**config.mk**
```make
export PLATFORM = ihp-sg13g2
export DESIGN_NAME = dmem_arbiter
export DESIGN_NICKNAME = d
export VERILOG_FILES = /design/src/rtl/dmem_arb_pkg.sv /design/src/rtl/sat_counter.sv /design/src/rtl/dmem_arbiter.sv
export SDC_FILE = /design/constraint.sdc
export NUM_CORES = 1
export LEC_CHECK = 0
export BUFFER_PORTS_ARGS = -buffer_cell sg13g2_buf_2
export CAP_MARGIN = 20
export CORE_MARGIN = 20
export CORE_UTILIZATION = 40
export CTS_CLUSTER_SIZE = 6
export DETAILED_ROUTE_END_ITERATION = 10
export PLACE_DENSITY_LB_ADDON = 0.2
export SLEW_MARGIN = 20
export SYNTH_ARGS = -nofsm -noshare
export SYNTH_HDL_FRONTEND = slang
export SYNTH_SLANG_ARGS = --single-unit
```
**constraint.sdc**
```tcl
create_clock -name clock -period 1.15 [get_ports clock]
set_input_delay 0.0575 -clock clock [delete_from_list [all_inputs] [get_ports clock]]
set_output_delay 0.0575 -clock clock [all_outputs]
set_load 0.005 [all_outputs]
```
**src/rtl/dmem_arb_pkg.sv**
```systemverilog
// Shared definitions for the data-memory arbiter.
//   arb_state_e      : arbiter FSM state encoding
//   DEF_MAX_CORE_RUN : default number of core grants allowed while DMA waits
//   DEF_MAX_LOCK     : default maximum length of a locked DMA burst
//   cnt_width()      : register width needed to count 0..max inclusive
package dmem_arb_pkg;

    typedef enum logic [1:0] {
        CORE_PRI  = 2'd0,
        DMA_FORCE = 2'd1,
        DMA_LOCK  = 2'd2
    } arb_state_e;

    localparam int unsigned DEF_MAX_CORE_RUN = 4;
    localparam int unsigned DEF_MAX_LOCK     = 8;

    function automatic int unsigned cnt_width(input int unsigned max_val);
        return (max_val < 1) ? 1 : $clog2(max_val + 1);
    endfunction

endpackage

```
**src/rtl/sat_counter.sv**
```systemverilog
// Saturating up-counter with synchronous clear.
//   clk_i   : clock, state changes on posedge
//   rst_i   : synchronous active-high reset, count returns to 0
//   clr_i   : synchronous clear, takes priority over inc_i
//   inc_i   : increment request, ignored once count reaches MAX
//   count_o : current count (0..MAX)
module sat_counter
    import dmem_arb_pkg::*;
#(
    parameter int unsigned MAX   = 4,
    parameter int unsigned WIDTH = cnt_width(MAX)
) (
    input  logic             clk_i,
    input  logic             rst_i,
    input  logic             clr_i,
    input  logic             inc_i,
    output logic [WIDTH-1:0] count_o
);

    localparam logic [WIDTH-1:0] MAX_VAL = WIDTH'(MAX);

    logic [WIDTH-1:0] count_q;
    logic [WIDTH-1:0] count_d;

    always_comb begin
        count_d = count_q;
        if (clr_i) begin
            count_d = '0;
        end else if (inc_i && (count_q < MAX_VAL)) begin
            count_d = count_q + 1'b1;
        end
    end

    always_ff @(posedge clk_i) begin
        if (rst_i) begin
            count_q <= '0;
        end else begin
            count_q <= count_d;
        end
    end

    assign count_o = count_q;

endmodule

```
**src/rtl/dmem_arbiter.sv**
```systemverilog
// Two-port arbiter and stall controller in front of the single-ported data
// memory. The core has priority; a starvation counter forces DMA slots and a
// DMA port may lock the memory for short bursts.
//   clock, reset                    : clock and synchronous active-high reset
//   core_req/we/addr/wdata          : core LW/SW access
//   core_rdata, core_stall          : load data (combinational) and stall
//   dma_req/we/addr/wdata, dma_lock : DMA/loader command and burst lock
//   dma_gnt                         : DMA access performed this cycle
//   dma_rdata, dma_rvalid           : registered DMA read data and its pulse
//   mem_we/addr/wdata, mem_rdata    : single-ported data memory interface
module dmem_arbiter
    import dmem_arb_pkg::*;
#(
    parameter int unsigned ADDR_W       = 6,
    parameter int unsigned DATA_W       = 32,
    parameter int unsigned MAX_CORE_RUN = DEF_MAX_CORE_RUN,
    parameter int unsigned MAX_LOCK     = DEF_MAX_LOCK
) (
    input  logic              clock,
    input  logic              reset,
    input  logic              core_req,
    input  logic              core_we,
    input  logic [ADDR_W-1:0] core_addr,
    input  logic [DATA_W-1:0] core_wdata,
    output logic [DATA_W-1:0] core_rdata,
    output logic              core_stall,
    input  logic              dma_req,
    input  logic              dma_we,
    input  logic [ADDR_W-1:0] dma_addr,
    input  logic [DATA_W-1:0] dma_wdata,
    input  logic              dma_lock,
    output logic              dma_gnt,
    output logic [DATA_W-1:0] dma_rdata,
    output logic              dma_rvalid,
    output logic              mem_we,
    output logic [ADDR_W-1:0] mem_addr,
    output logic [DATA_W-1:0] mem_wdata,
    input  logic [DATA_W-1:0] mem_rdata
);

    localparam int unsigned      RUN_W        = cnt_width(MAX_CORE_RUN);
    localparam int unsigned      LOCK_W       = cnt_width(MAX_LOCK);
    localparam logic [RUN_W-1:0] RUN_LAST     = RUN_W'(MAX_CORE_RUN - 1);
    localparam logic [LOCK_W-1:0] LOCK_LAST   = LOCK_W'(MAX_LOCK - 1);
    localparam bit               LOCK_ALLOWED = (MAX_LOCK > 1);

    arb_state_e        state_q;
    logic [RUN_W-1:0]  run_cnt;
    logic [LOCK_W-1:0] lock_cnt;
    logic              core_gnt;
    logic              dma_gnt_w;
    logic              run_inc;
    logic              lock_inc;
    logic              dma_rd_w;
    logic [DATA_W-1:0] dma_rdata_q;
    logic              dma_rvalid_q;

    // Grants are combinational so an uncontended LW/SW completes in one cycle.
    // Reset suppresses every grant, so no write can commit in the reset cycle.
    always_comb begin
        core_gnt  = 1'b0;
        dma_gnt_w = 1'b0;
        if (!reset) begin
            if (state_q == CORE_PRI) begin
                core_gnt  = core_req;
                dma_gnt_w = dma_req & ~core_req;
            end else begin
                dma_gnt_w = dma_req;
                core_gnt  = core_req & ~dma_req;
            end
        end
    end

    // Starvation count advances only while DMA waits behind a core grant;
    // any other cycle clears it.
    assign run_inc = (state_q == CORE_PRI) & core_gnt & dma_req;

    // lock_cnt counts the grants of the current burst, the entry grant
    // included, so a burst ends on its MAX_LOCK-th grant. It is zero in every
    // state other than DMA_LOCK, so the entry increment lands on 1.
    assign lock_inc = dma_gnt_w & dma_lock &
                      ((state_q == DMA_LOCK) ? (lock_cnt < LOCK_LAST) : LOCK_ALLOWED);

    sat_counter #(
        .MAX   (MAX_CORE_RUN),
        .WIDTH (RUN_W)
    ) u_run_cnt (
        .clk_i   (clock),
        .rst_i   (reset),
        .clr_i   (~run_inc),
        .inc_i   (run_inc),
        .count_o (run_cnt)
    );

    sat_counter #(
        .MAX   (MAX_LOCK),
        .WIDTH (LOCK_W)
    ) u_lock_cnt (
        .clk_i   (clock),
        .rst_i   (reset),
        .clr_i   (~lock_inc),
        .inc_i   (lock_inc),
        .count_o (lock_cnt)
    );

    assign dma_rd_w = dma_gnt_w & ~dma_we;

    always_ff @(posedge clock) begin
        if (reset) begin
            state_q      <= CORE_PRI;
            dma_rdata_q  <= '0;
            dma_rvalid_q <= 1'b0;
        end else begin
            if (lock_inc) begin
                state_q <= DMA_LOCK;
            end else if (run_inc && (run_cnt == RUN_LAST)) begin
                state_q <= DMA_FORCE;
            end else begin
                state_q <= CORE_PRI;
            end
            dma_rvalid_q <= dma_rd_w;
            if (dma_rd_w) begin
                dma_rdata_q <= mem_rdata;
            end
        end
    end

    assign mem_we     = dma_gnt_w ? dma_we    : (core_gnt & core_we);
    assign mem_addr   = dma_gnt_w ? dma_addr  : core_addr;
    assign mem_wdata  = dma_gnt_w ? dma_wdata : core_wdata;

    assign core_rdata = mem_rdata;
    assign core_stall = core_req & ~core_gnt & ~reset;
    assign dma_gnt    = dma_gnt_w;
    assign dma_rdata  = dma_rdata_q;
    assign dma_rvalid = dma_rvalid_q;

endmodule

```
## Word level (Yosys, flattened, before mapping)

Cells that the tools add are included.

| storage, ports and cells | value |
|---|---|
| flip-flop bits (word level) | 42 |
| input port bits | 115 |
| output and inout bits | 106 |

| operators by class | value |
|---|---|
| $add $sub $neg | 2 |
| order comparisons | 3 |
| equality and inequality tests | 2 |
| muxes and demuxes | 10 |
| bitwise logic cells | 17 |
| reduce and logical (&&, ||, !) cells | 7 |

Operators with widths:

| operator | number |
|---|---|
| $mux W32 | 1 |
| $and A1 B1 Y1 | 10 |
| $mux W1 | 7 |
| $not A1 Y1 | 7 |
| $mux W6 | 1 |
| $reduce_or A2 Y1 | 3 |
| $add A4 B1 Y4 const B | 1 |
| $lt A4 B3 Y1 const B | 1 |
| $lt A4 B4 Y1 const B | 1 |
| $add A3 B1 Y3 const B | 1 |
| $eq A3 B2 Y1 const B | 1 |
| $logic_and A1 B1 Y1 | 3 |
| $lt A3 B3 Y1 const B | 1 |
| $eq A2 B2 Y1 const B | 1 |
| $logic_not A2 Y1 | 1 |
| $mux W2 | 1 |

## Depth between registers and ports, before layout

Gate-level depths: netlist of run 1.

| depth | value |
|---|---|
| word-level depth | 9 |
| depth in mapped cells | 7 |
| gate-level depth less buffers | 4 |

## Modules after synthesis

From an unflattened synthesis of run 1, not the netlist that was laid out.

| second synthesis, totals | value |
|---|---|
| cells, all modules | 235 |
| area, all modules | 4448.9 sq um |

By module, submodules not included:

| module | times used | cells an instance | area each (sq um) | sequential area each (sq um) |
|---|---|---|---|---|
| dmem_arbiter | 1 | 203 | 3852.0 | 1714.6 |
| sat_counter (u_lock_cnt) | 1 | 19 | 339.3 | 196.0 |
| sat_counter (u_run_cnt) | 1 | 13 | 257.6 | 147.0 |

## Worst setup path after synthesis of run 1

No wires, ideal clock.

| path | value |
|---|---|
| kind | reg-to-reg |
| from | reg state_q[0] |
| to | reg dma_rdata_q[10], in the netlist dma_rdata[10] |
| setup time | 0.122 ns |
| data arrival time | 0.834 ns |
| data required time | 1.028 ns |
| slack | 0.194 ns |
| stages on the path, launching flop included | 7 |
| cell sequence | dfrbpq_1 > nor2_1 > a21oi_2 > nor2b_2 > buf_8 > buf_8 > mux2_1 |

| between the ends | value |
|---|---|
| longest elaborated chain between the ends | 4 |

Ends and longest elaborated chain:

| what | RTL line | RTL |
|---|---|---|
| start: declaration | dmem_arbiter.sv:47 | `arb_state_e state_q;` |
| start signal: assignment | dmem_arbiter.sv:110 | `state_q <= CORE_PRI;` |
| start signal: assignment | dmem_arbiter.sv:115 | `state_q <= DMA_LOCK;` |
| start signal: assignment | dmem_arbiter.sv:117 | `state_q <= DMA_FORCE;` |
| $logic_not A2 Y1 | dmem_arbiter.sv:64 | `if (state_q == CORE_PRI) begin` |
| $mux W1 | dmem_arbiter.sv:64 |  |
| $mux W1 | dmem_arbiter.sv:63 | `if (!reset) begin` |
| $and A1 B1 Y1 | dmem_arbiter.sv:106 | `assign dma_rd_w = dma_gnt_w & ~dma_we;` |
| end signal: assignment | dmem_arbiter.sv:123 | `dma_rdata_q <= mem_rdata;` |
| end: declaration | dmem_arbiter.sv:55 | `logic [DATA_W-1:0] dma_rdata_q;` |

Every way passes these cells.
A chain may end at the register's enable or synchronous reset.

## Worst setup path in the final report of run 1

| path | value |
|---|---|
| from | reg state_q[0] |
| to | out mem_wdata[27] |

| between the ends | value |
|---|---|
| longest elaborated chain between the ends | 4 |

Ends and longest elaborated chain:

| what | RTL line | RTL |
|---|---|---|
| $logic_not A2 Y1 | dmem_arbiter.sv:64 |  |
| $mux W1 | dmem_arbiter.sv:64 |  |
| $mux W1 | dmem_arbiter.sv:63 |  |
| $mux W32 | dmem_arbiter.sv:130 | `assign mem_wdata = dma_gnt_w ? dma_wdata : core_wdata;` |
| end: declaration | dmem_arbiter.sv:37 | `output logic [DATA_W-1:0] mem_wdata,` |

Every way passes these cells.

==> results.md, run 1 <==
- Outcome: complete, no violations
- Tightest hold margin: 0.0247 ns
- Clock Latency Late Sink: 0.23 ns
- Longest Clk Path Bufs: 2
- Maximum clock rate: 896 MHz
- Rows: 26
- Slew HR: 91.5%
- Distinct cell type count after synthesis: 21
- Setup violators final: 0
- Grt ovf: 0
- Syn. warnings: 1
- Final Cycle Share: 97.1%
- Number of H-tree levels: 3
- Syn_area_per_cell: 19.3 um^2
- Top area cells in the synthesized netlist: dfrbpq_1 47%, mux2_1 29%, nor2b_1 7.3%, buf_1 5.8%, buf_8 2.7%
- Num CTS Buffers: 9
- FF-to-FF setup slack: 0.06 ns
- Vias/cell: 4.70
- Top-count cell post-synth: mux2_1
- Core ar.: 10200 um^2
- DP HPWL: 12.3 mm
- GRT Total Usage: 9.00%
- Die ar.: 20900 um^2
- CP bufs+invs: 3
- Critical R2R Launch: state_q[0]
- MaxCap Viol Count: 0
- Global-route wire length before repair: 19.9 mm
- Remaining antenna violation count after routing: 0
- Max Fanout on Critical Path: 7
- WL per Instance: 29.3 um
- Worst Setup End Kind: output port
- Area Overhead vs Synth: 57.7%
- Mapped Area: 4370 um^2
- Final WL: 14.3 mm
- CP Depth: 6
- Crit path launch type: flop
- Max Slew Vio Count: 0
- Yosys reg bits: 42
- Path depth of the worst reg2reg path: 7
- Tap Cells: 0
- Clk_skew: 0.00499 ns
- Final Cell Area: 6890 um^2
- Largest net degree at the start of global routing: 9
- Yosys top cell area share: 47.1%
- Post-synthesis sequential area ratio: 47.1%
- Power per cell area: 469 nW/um^2
- Top cell types by occurrence after synthesis: 70 x mux2_1, 42 x dfrbpq_1, 35 x buf_1, 35 x nor2b_1, 8 x nor2_1
- CP top delay family: buffers and inverters
- Crit path from: state_q[0]
- Crit-path cells: nor2_2 > a21oi_2 > buf_8 > buf_1 > mux2_1 > buf_2
- Post-synth top flop: dfrbpq_1
- Required time of the critical path: 1.09 ns
- Die Ht: 145 um
- Tightest Hold Check Type: input port to flop
- Die W: 145 um
- RSZ-0062 raised after global routing: true
- Max-fanout violation count: 0
- Mapped Cells: 226
- Vias in the first global route: 2484
- CP max stage delay: 0.21 ns
- Final Wtd Congestion: 0.589
- Initial Util: 42.7%
- Leak: 251 nW
- Critical path arrival: 1.06 ns
- Placed instance area: 6440 um^2
- Vias: 2300
- Slowest stage cell, crit path: dfrbpq_2
- Min Tclk post-route: 1.12 ns
- CTS clk-pin slew, worst paths: 0.05 ns
- FF-to-FF End: dma_rdata[6]
- Antenna Cells: 0
- Initial antenna violation count: 0
- Detailed Route Iter0 Violations: 122
- Drt pass-1 iters: 4
- Sink count of the clock tree: 42
- Residual DRC: 0
- Fraction of layout cells with a size suffix above 1: 50.5%
- Setup CP Type: flop to output port
- Clock root buffer: buf_4
- Nets@finish: 600
- Top-level I/O count: 221
- Post-synth top area cell: dfrbpq_1
- Worst setup endpoint: mem_wdata[27]
- IO buf count: 220
- CTS tree: built
- Worst Max-Slew Pin Slew: 0.213 ns
- Final Hold Vio Count: 0
- Peak supply drop: 5.72 mV
## worst min-delay path by stage
stage | startpoint | endpoint | slack [ns] | cells past startpoint
final | mem_rdata[22] | dma_rdata[22] | 0.02 | 2
after global routing | mem_rdata[22] | dma_rdata[22] | 0.0002 | 2
after CTS | mem_rdata[22] | dma_rdata[22] | 0.01 | 2
after detailed placement | mem_rdata[26] | core_rdata[26] | 0.24 | 2
after global placement | mem_rdata[7] | core_rdata[7] | 0.24 | 2
after floorplan | mem_rdata[0] | core_rdata[0] | 0.17 | 1
## area by class of cell
type | instances | area, um^2
clock inverter | 6 | 32.7
multi-input combinational | 135 | 1880
timing repair buffer | 251 | 2460
tie | 42 | 305
fill | 562 | 3340
sequential | 42 | 2060
clock buffer | 9 | 131
inverter | 4 | 21.8
## repair_timing
item | in CTS | in global routing
resized for setup | 21 | 7
endpoints found under the hold margin | 0 | 1
setup buffers | 5 | 5
pin swaps | 1 | 2
hold buffers | 0 | 1
gates cloned | 0 | 0
endpoints found under the setup margin | 35 | 36
## power by group
| part | internal (mW) | switching, mW | total, mW |
|---|---|---|---|
| combinational | 0.343 | 0.204 | 0.548 |
| clock | 0.303 | 0.340 | 0.643 |
| sequential | 2.03 | 0.0139 | 2.04 |
| total | 2.68 | 0.558 | 3.24 |
## flip-flops by register name, summed over array words and instances, names as in the netlist
name / count
dma_rdata: 32
dma_rvalid: 1
state_q: 2
u_lock_cnt.count_o: 4
u_run_cnt.count_o: 3
## worst reg2reg max path, delay by kind of cell, from the launching register on
kind | cells | stage delay (ns)
AOI/OAI and AO/OA | 1 | 0.12
buffers and inverters | 3 | 0.32
DFF | 1 | 0.21
muxes | 1 | 0.17
and+or+nand+nor | 2 | 0.15
## per-layer routing
layer   up-vias  track usage [%]  routed length (um)
Metal5        -                0                  15
Metal4        4            0.153                 239
Metal3       52             11.6                4920
Metal2      999             26.1                9160
Metal1     1245                -                   -
## layout by cell type, fill, tap and decap left out, types with 2 or more instances in the layout
cell and n:
dfrbpq_2 2, a21oi_1 2, buf_16 2, xnor2_1 2, buf_8 9, mux2_1 70, buf_1 17, inv_1 10
buf_2 221, o21ai_1 2, tiehi 42, nor2b_1 35, nand2_1 2, buf_4 10, nand3_1 4, nor3_1 4
nor2_1 7, dfrbpq_1 40
## through the flow
| step | total power, mW | util (%) | setup slack [ns] | cells | TNS [ns] |
|---|---|---|---|---|---|
| 2_1_floorplan | 2.28 | - | 0.194 | 267 | 0 |
| 3_3_place_gp | 2.57 | 62.9 | 0.0447 | 463 | 0 |
| 3_5_place_dp | 2.58 | 62.9 | 0.0114 | 463 | 0 |
| 4_1_cts | 3.24 | 66.0 | 0.0130 | 483 | 0 |
| 5_1_grt | 3.35 | 67.3 | -0.0284 | 489 | -0.336 |
| 6_report | 3.24 | 67.3 | 0.0333 | 489 | 0 |
## cells by family (layout without fill, tap and decap cells)
logic type      count (synthesis)  in the layout  share of synthesized area [%]
flops                          42             42                           47.1
compound gates                  5              5                           1.16
xor+xnor                        3              3                          0.996
simple gates                   57             57                           11.7
buf+inv                        48            270                           9.84
mux                            70             70                           29.1
other cells                     1             42                          0.166
(Power assumes the default switching activity.)
==> inputs of run 2 (changes only) <==
--- a/config.mk
+++ b/config.mk
@@ -7,7 +7,6 @@
 export LEC_CHECK = 0
 export BUFFER_PORTS_ARGS = -buffer_cell sg13g2_buf_2
 export CAP_MARGIN = 20
-export CORE_MARGIN = 20
 export CORE_UTILIZATION = 40
 export CTS_CLUSTER_SIZE = 6
 export DETAILED_ROUTE_END_ITERATION = 10
==> results.md, run 2 (same netlist as run 1, synthesis figures left out) <==
- Placement Setup Slack: 0.0760 ns
- Final non-filler cell total: 485
- Largest register FFs: 32
- P_sw: 0.539 mW
- Clock root buffer: buf_4
- Hold-fix buffers, CTS: 0
- Max Slew Vio Count: 0
- Number of H-tree levels: 3
- Final Worst Setup Slack: 0.0268 ns
- Most frequent cells in the layout: 224 x buf_2, 70 x mux2_1, 42 x tiehi
- Remaining antenna violation count after routing: 0
- Sequential share of power: 63.8%
- Critical path arrival: 1.07 ns
- Maximum clock rate: 890 MHz
- Tightest hold margin: 0.0305 ns
- Slew HR: 93.9%
- Largest net degree at the start of global routing: 9
- Final Cycle Share: 97.7%
- Setup TNS: 0 ns
- Worst Setup End Kind: output port
- Vias: 2185
- Path depth of the worst reg2reg path: 7
- Detailed Route Iter0 Violations: 62
- Initial antenna violation count: 0
- Die W: 140 um
- RSZ-0062 raised after global routing: true
- IO buf count: 220
- Clk_skew: 0.00622 ns
- Antenna Cells: 0
- Crit path from: state_q[1]
- Routed length on Metal2: 7.40 mm
- Setup CP Type: flop to output port
- WL Metal3: 4.90 mm
- Peak supply drop: 8.22 mV
- Outcome: complete, no violations
- Clock Latency Late Sink: 0.23 ns
- Max-fanout violation count: 0
- Final WL: 12.5 mm
- Area Overhead vs Synth: 55.1%
- Most common cell after layout, fill and taps aside: buf_2
- Gate power share: 16.2%
- Worst Max-Slew Pin Slew: 0.153 ns
- Sink count of the clock tree: 42
- Min Tclk post-route: 1.12 ns
- MaxCap Viol Count: 0
- Vias in the first global route: 2419
- Rows: 27
- Core ar.: 10600 um^2
- Num CTS Buffers: 9
- GRT Total Usage: 8.46%
- Tightest Hold Check Type: input port to flop
- Fraction of layout cells with a size suffix above 1: 50.5%
- Die ar.: 19500 um^2
- Setup violators final: 0
- Clock Power Share: 20.0%
- Power per cell area: 473 nW/um^2
- Initial Util: 41.1%
- Power Internal: 2.66 mW
- Leak: 284 nW
- Placed cells: 461
- Max Fanout on Critical Path: 8
- Crit path launch type: flop
- DP HPWL: 10.7 mm
- Grt ovf: 0
- HP Start: mem_rdata[28]
- Final Wtd Congestion: 0.616
- Critical R2R Launch: state_q[1]
- Tap Cells: 0
- Longest Clk Path Bufs: 2
- Top-level I/O count: 221
- Worst Hold Depth: 2
- Drt pass-1 iters: 4
- Nets@finish: 596
- Filler cells: 578
- CTS clk-pin slew, worst paths: 0.05 ns
- Residual DRC: 0
- Die Ht: 140 um
- Final Hold Vio Count: 0
- Required time of the critical path: 1.09 ns
- WL per Instance: 25.7 um
- Global-route wire length before repair: 17.9 mm
- Switching Share: 16.8%
- DR WL Metal4: 162 um
- CTS tree: built
- Vias/cell: 4.51
## run 2: final timing paths
check             endpoint  slack (ns)
max reg2reg  dma_rdata[30]        0.08
max          mem_wdata[15]        0.03
min reg2reg     state_q[0]        0.29
min          dma_rdata[28]        0.03
## run 2: worst max-delay path, stage by stage, from the launching register on
cell and delay [ns]:
dfrbpq_2 0.20, nor2_2 0.04, a21oi_2 0.10, buf_8 0.11, buf_16 0.07, buf_16 0.07, mux2_1 0.16, buf_2 0.08
## run 2: power by group through the flow
stage / registers (mW) / clock network (mW) / logic, mW
5_1_grt: 2.04 / 0.730 / 0.564
2_1_floorplan: 2.07 / 0 / 0.215
4_1_cts: 2.04 / 0.667 / 0.510
3_3_place_gp: 2.07 / 0 / 0.493
3_5_place_dp: 2.07 / 0 / 0.502
6_report: 2.04 / 0.641 / 0.518
## run 2: final cells by class
type                    count  area, um^2  area share [%]
clock inverters             6        32.7           0.482
flip-flops and latches     42        2060            30.4
multi-input cells         135        1880            27.7
clock buffers               9         131            1.93
repair buffers            247        2350            34.6
tie cells                  42         305            4.50
inverters                   4        21.8           0.321
## run 2: per-stage QoR
stage | cell area, um^2 | power, mW | utilization [%]
finish | 6780 | 3.20 | 63.8
global route | 6780 | 3.34 | 63.8
CTS | 6690 | 3.22 | 62.9
detailed placement | 6450 | 2.57 | 60.7
global placement | 6450 | 2.56 | 60.7
floorplan | 4670 | 2.28 | -
## run 2: timing repair
item                       in CTS  in global routing
setup endpoints to repair      36                 32
setup buffers                   6                  3
pin swaps                       2                  2
resized for setup               6                  7
## run 2: metal layers
metal	global-route usage [%]	up-vias	share of wire, %
Metal1	-	1237	-
Metal2	22.7	930	59
Metal3	12.1	18	39
Metal4	0.335	0	1.3
Metal5	0	-	0
==> inputs of run 3 (changes only) <==
--- a/config.mk
+++ b/config.mk
@@ -5,11 +5,11 @@
 export SDC_FILE = /design/constraint.sdc
 export NUM_CORES = 1
 export LEC_CHECK = 0
-export BUFFER_PORTS_ARGS = -buffer_cell sg13g2_buf_2
 export CAP_MARGIN = 20
 export CORE_UTILIZATION = 40
 export CTS_CLUSTER_SIZE = 6
 export DETAILED_ROUTE_END_ITERATION = 10
+export DONT_BUFFER_PORTS = 1
 export PLACE_DENSITY_LB_ADDON = 0.2
 export SLEW_MARGIN = 20
 export SYNTH_ARGS = -nofsm -noshare
==> results.md, run 3 (same netlist as run 1, synthesis figures left out) <==
- FF-to-FF setup slack: 0.07 ns
- Remaining antenna violation count after routing: 0
- Initial Util: 41.1%
- Final Cycle Share: 93.7%
- Tightest Hold Check Type: input port to flop
- Die W: 140 um
- Clk_skew: 0.00345 ns
- Required time of the critical path: 1.26 ns
- Detailed Route Iter0 Violations: 42
- Slowest stage cell, crit path: dfrbpq_2
- Max Slew Vio Count: 0
- Setup violators final: 0
- Final WL: 9.98 mm
- Initial antenna violation count: 0
- Top-level I/O count: 221
- CTS clk-pin slew, worst paths: 0.05 ns
- Antenna Cells: 0
- Setup TNS: 0 ns
- Most frequent cells in the layout: 70 x mux2_1, 42 x tiehi, 40 x dfrbpq_1
- Min Tclk post-route: 1.08 ns
- Grt ovf: 0
- Largest register FFs: 32
- Max-fanout violation count: 0
- Worst Setup End Kind: flop
- Number of H-tree levels: 3
- Placed cells: 234
- Maximum clock rate: 928 MHz
- Area Overhead vs Synth: 24.6%
- Post-layout util: 51.2%
- Setup CP Type: flop to flop
- Peak supply drop: 5.46 mV
- Vias in the first global route: 1747
- Drt pass-1 iters: 4
- Rows: 27
- Fraction of layout cells with a size suffix above 1: 8.97%
- Critical R2R Launch: state_q[1]
- Crit path from: state_q[1]
- FF-to-FF End: dma_rdata[20]
- Worst setup endpoint: dma_rdata[20]
- Final non-filler cell total: 301
- Slew HR: 91.9%
- MaxCap Viol Count: 0
- Final Wtd Congestion: 0.612
- Nets@finish: 412
- WL per Instance: 33.2 um
- Outcome: complete, no violations
- Critical path arrival: 1.19 ns
- Power per cell area: 557 nW/um^2
- Final Worst Setup Slack: 0.0722 ns
- Tap Cells: 0
- Path depth of the worst reg2reg path: 7
- Die Ht: 140 um
- Vias/cell: 5.27
- IO buf count: 0
- Crit-path cells: nor2_2 > a21oi_2 > buf_1 > nor2b_2 > buf_8 > buf_4 > mux2_1
- GRT Total Usage: 6.78%
- Worst Max-Slew Pin Slew: 0.203 ns
- Residual DRC: 0
- Max Fanout on Critical Path: 8
- Crit path launch type: flop
- CP max stage delay: 0.20 ns
- Filler cells: 574
- DP HPWL: 7.84 mm
- Final Hold Vio Count: 0
- CTS tree: built
- Vias: 1587
- Global-route wire length before repair: 14.1 mm
- Largest net degree at the start of global routing: 27
- Placed instance area: 4420 um^2
- Die ar.: 19500 um^2
- Final Cell Area: 5450 um^2
- Clock root buffer: buf_4
- Placement Setup Slack: 0.0509 ns
- Leak: 366 nW
- Most common cell after layout, fill and taps aside: mux2_1
- Longest Clk Path Bufs: 2
- Sink count of the clock tree: 42
- Core ar.: 10600 um^2
- Clock Latency Late Sink: 0.23 ns
- Num CTS Buffers: 9
run 3: changes by cell type in the layout (fill, tap and decap cells not counted):
cell           delta
dlygate4sd3_1    +36
buf_1             -2
buf_8             +1
buf_16            +1
buf_4             +4
buf_2           -224
run 3: metal layers:
metal | global-route usage [%] | wire [um] | vias up
Metal5 | 0 | 0 | -
Metal3 | 11.0 | 4420 | 6
Metal4 | 0.0240 | 43 | 0
Metal2 | 16.8 | 5520 | 714
Metal1 | - | - | 867
run 3: power by group:
group          internal [mW]  total (mW)  switching (mW)
logic                  0.213       0.326           0.113
clock network          0.303       0.655           0.351
registers               2.03        2.05          0.0213
total                   2.55        3.03           0.485
run 3: layout make-up:
type	count	area (um^2)	share of cell area [%]
repair buffers	63	1020	18.7
clock buffers	9	131	2.40
inverters	4	21.8	0.400
multi-input cells	135	1880	34.5
tie cells	42	305	5.60
clock inverters	6	32.7	0.600
flip-flops and latches	42	2060	37.8
run 3: metrics by stage:
step | hold slack [ns] | power (mW)
finish | 0.0647 | 3.03
global route | 0.0536 | 3.16
CTS | 0.0441 | 3.05
detailed placement | 0.115 | 2.29
global placement | 0.115 | 2.29
floorplan | 0.168 | 2.28
run 3: timing repair:
action	in CTS	in global routing
resized for setup	12	6
hold buffers	36	0
setup buffers	1	11
pin swaps	1	2
endpoints found under the hold margin	38	0
setup endpoints to repair	27	41
run 3: worst min path at each step:
stage,start,end,slack (ns),cells after the start
2_1_floorplan,mem_rdata[0],core_rdata[0],0.17,1
3_3_place_gp,mem_rdata[21],core_rdata[21],0.12,0
3_5_place_dp,mem_rdata[21],core_rdata[21],0.12,0
4_1_cts,core_req,u_run_cnt.count_o[2],0.04,3
5_1_grt,core_req,u_run_cnt.count_o[1],0.05,3
6_report,core_req,u_run_cnt.count_o[1],0.06,3
run 3: critical path: cells and delay by family (launching register included):
| kind | cells | cell delay, ns |
|---|---|---|
| multiplexers | 1 | 0.17 |
| AND/OR/NAND/NOR | 2 | 0.19 |
| flip-flops | 1 | 0.20 |
| buffers and inverters | 3 | 0.32 |
| AO/OA/AOI/OAI | 1 | 0.09 |
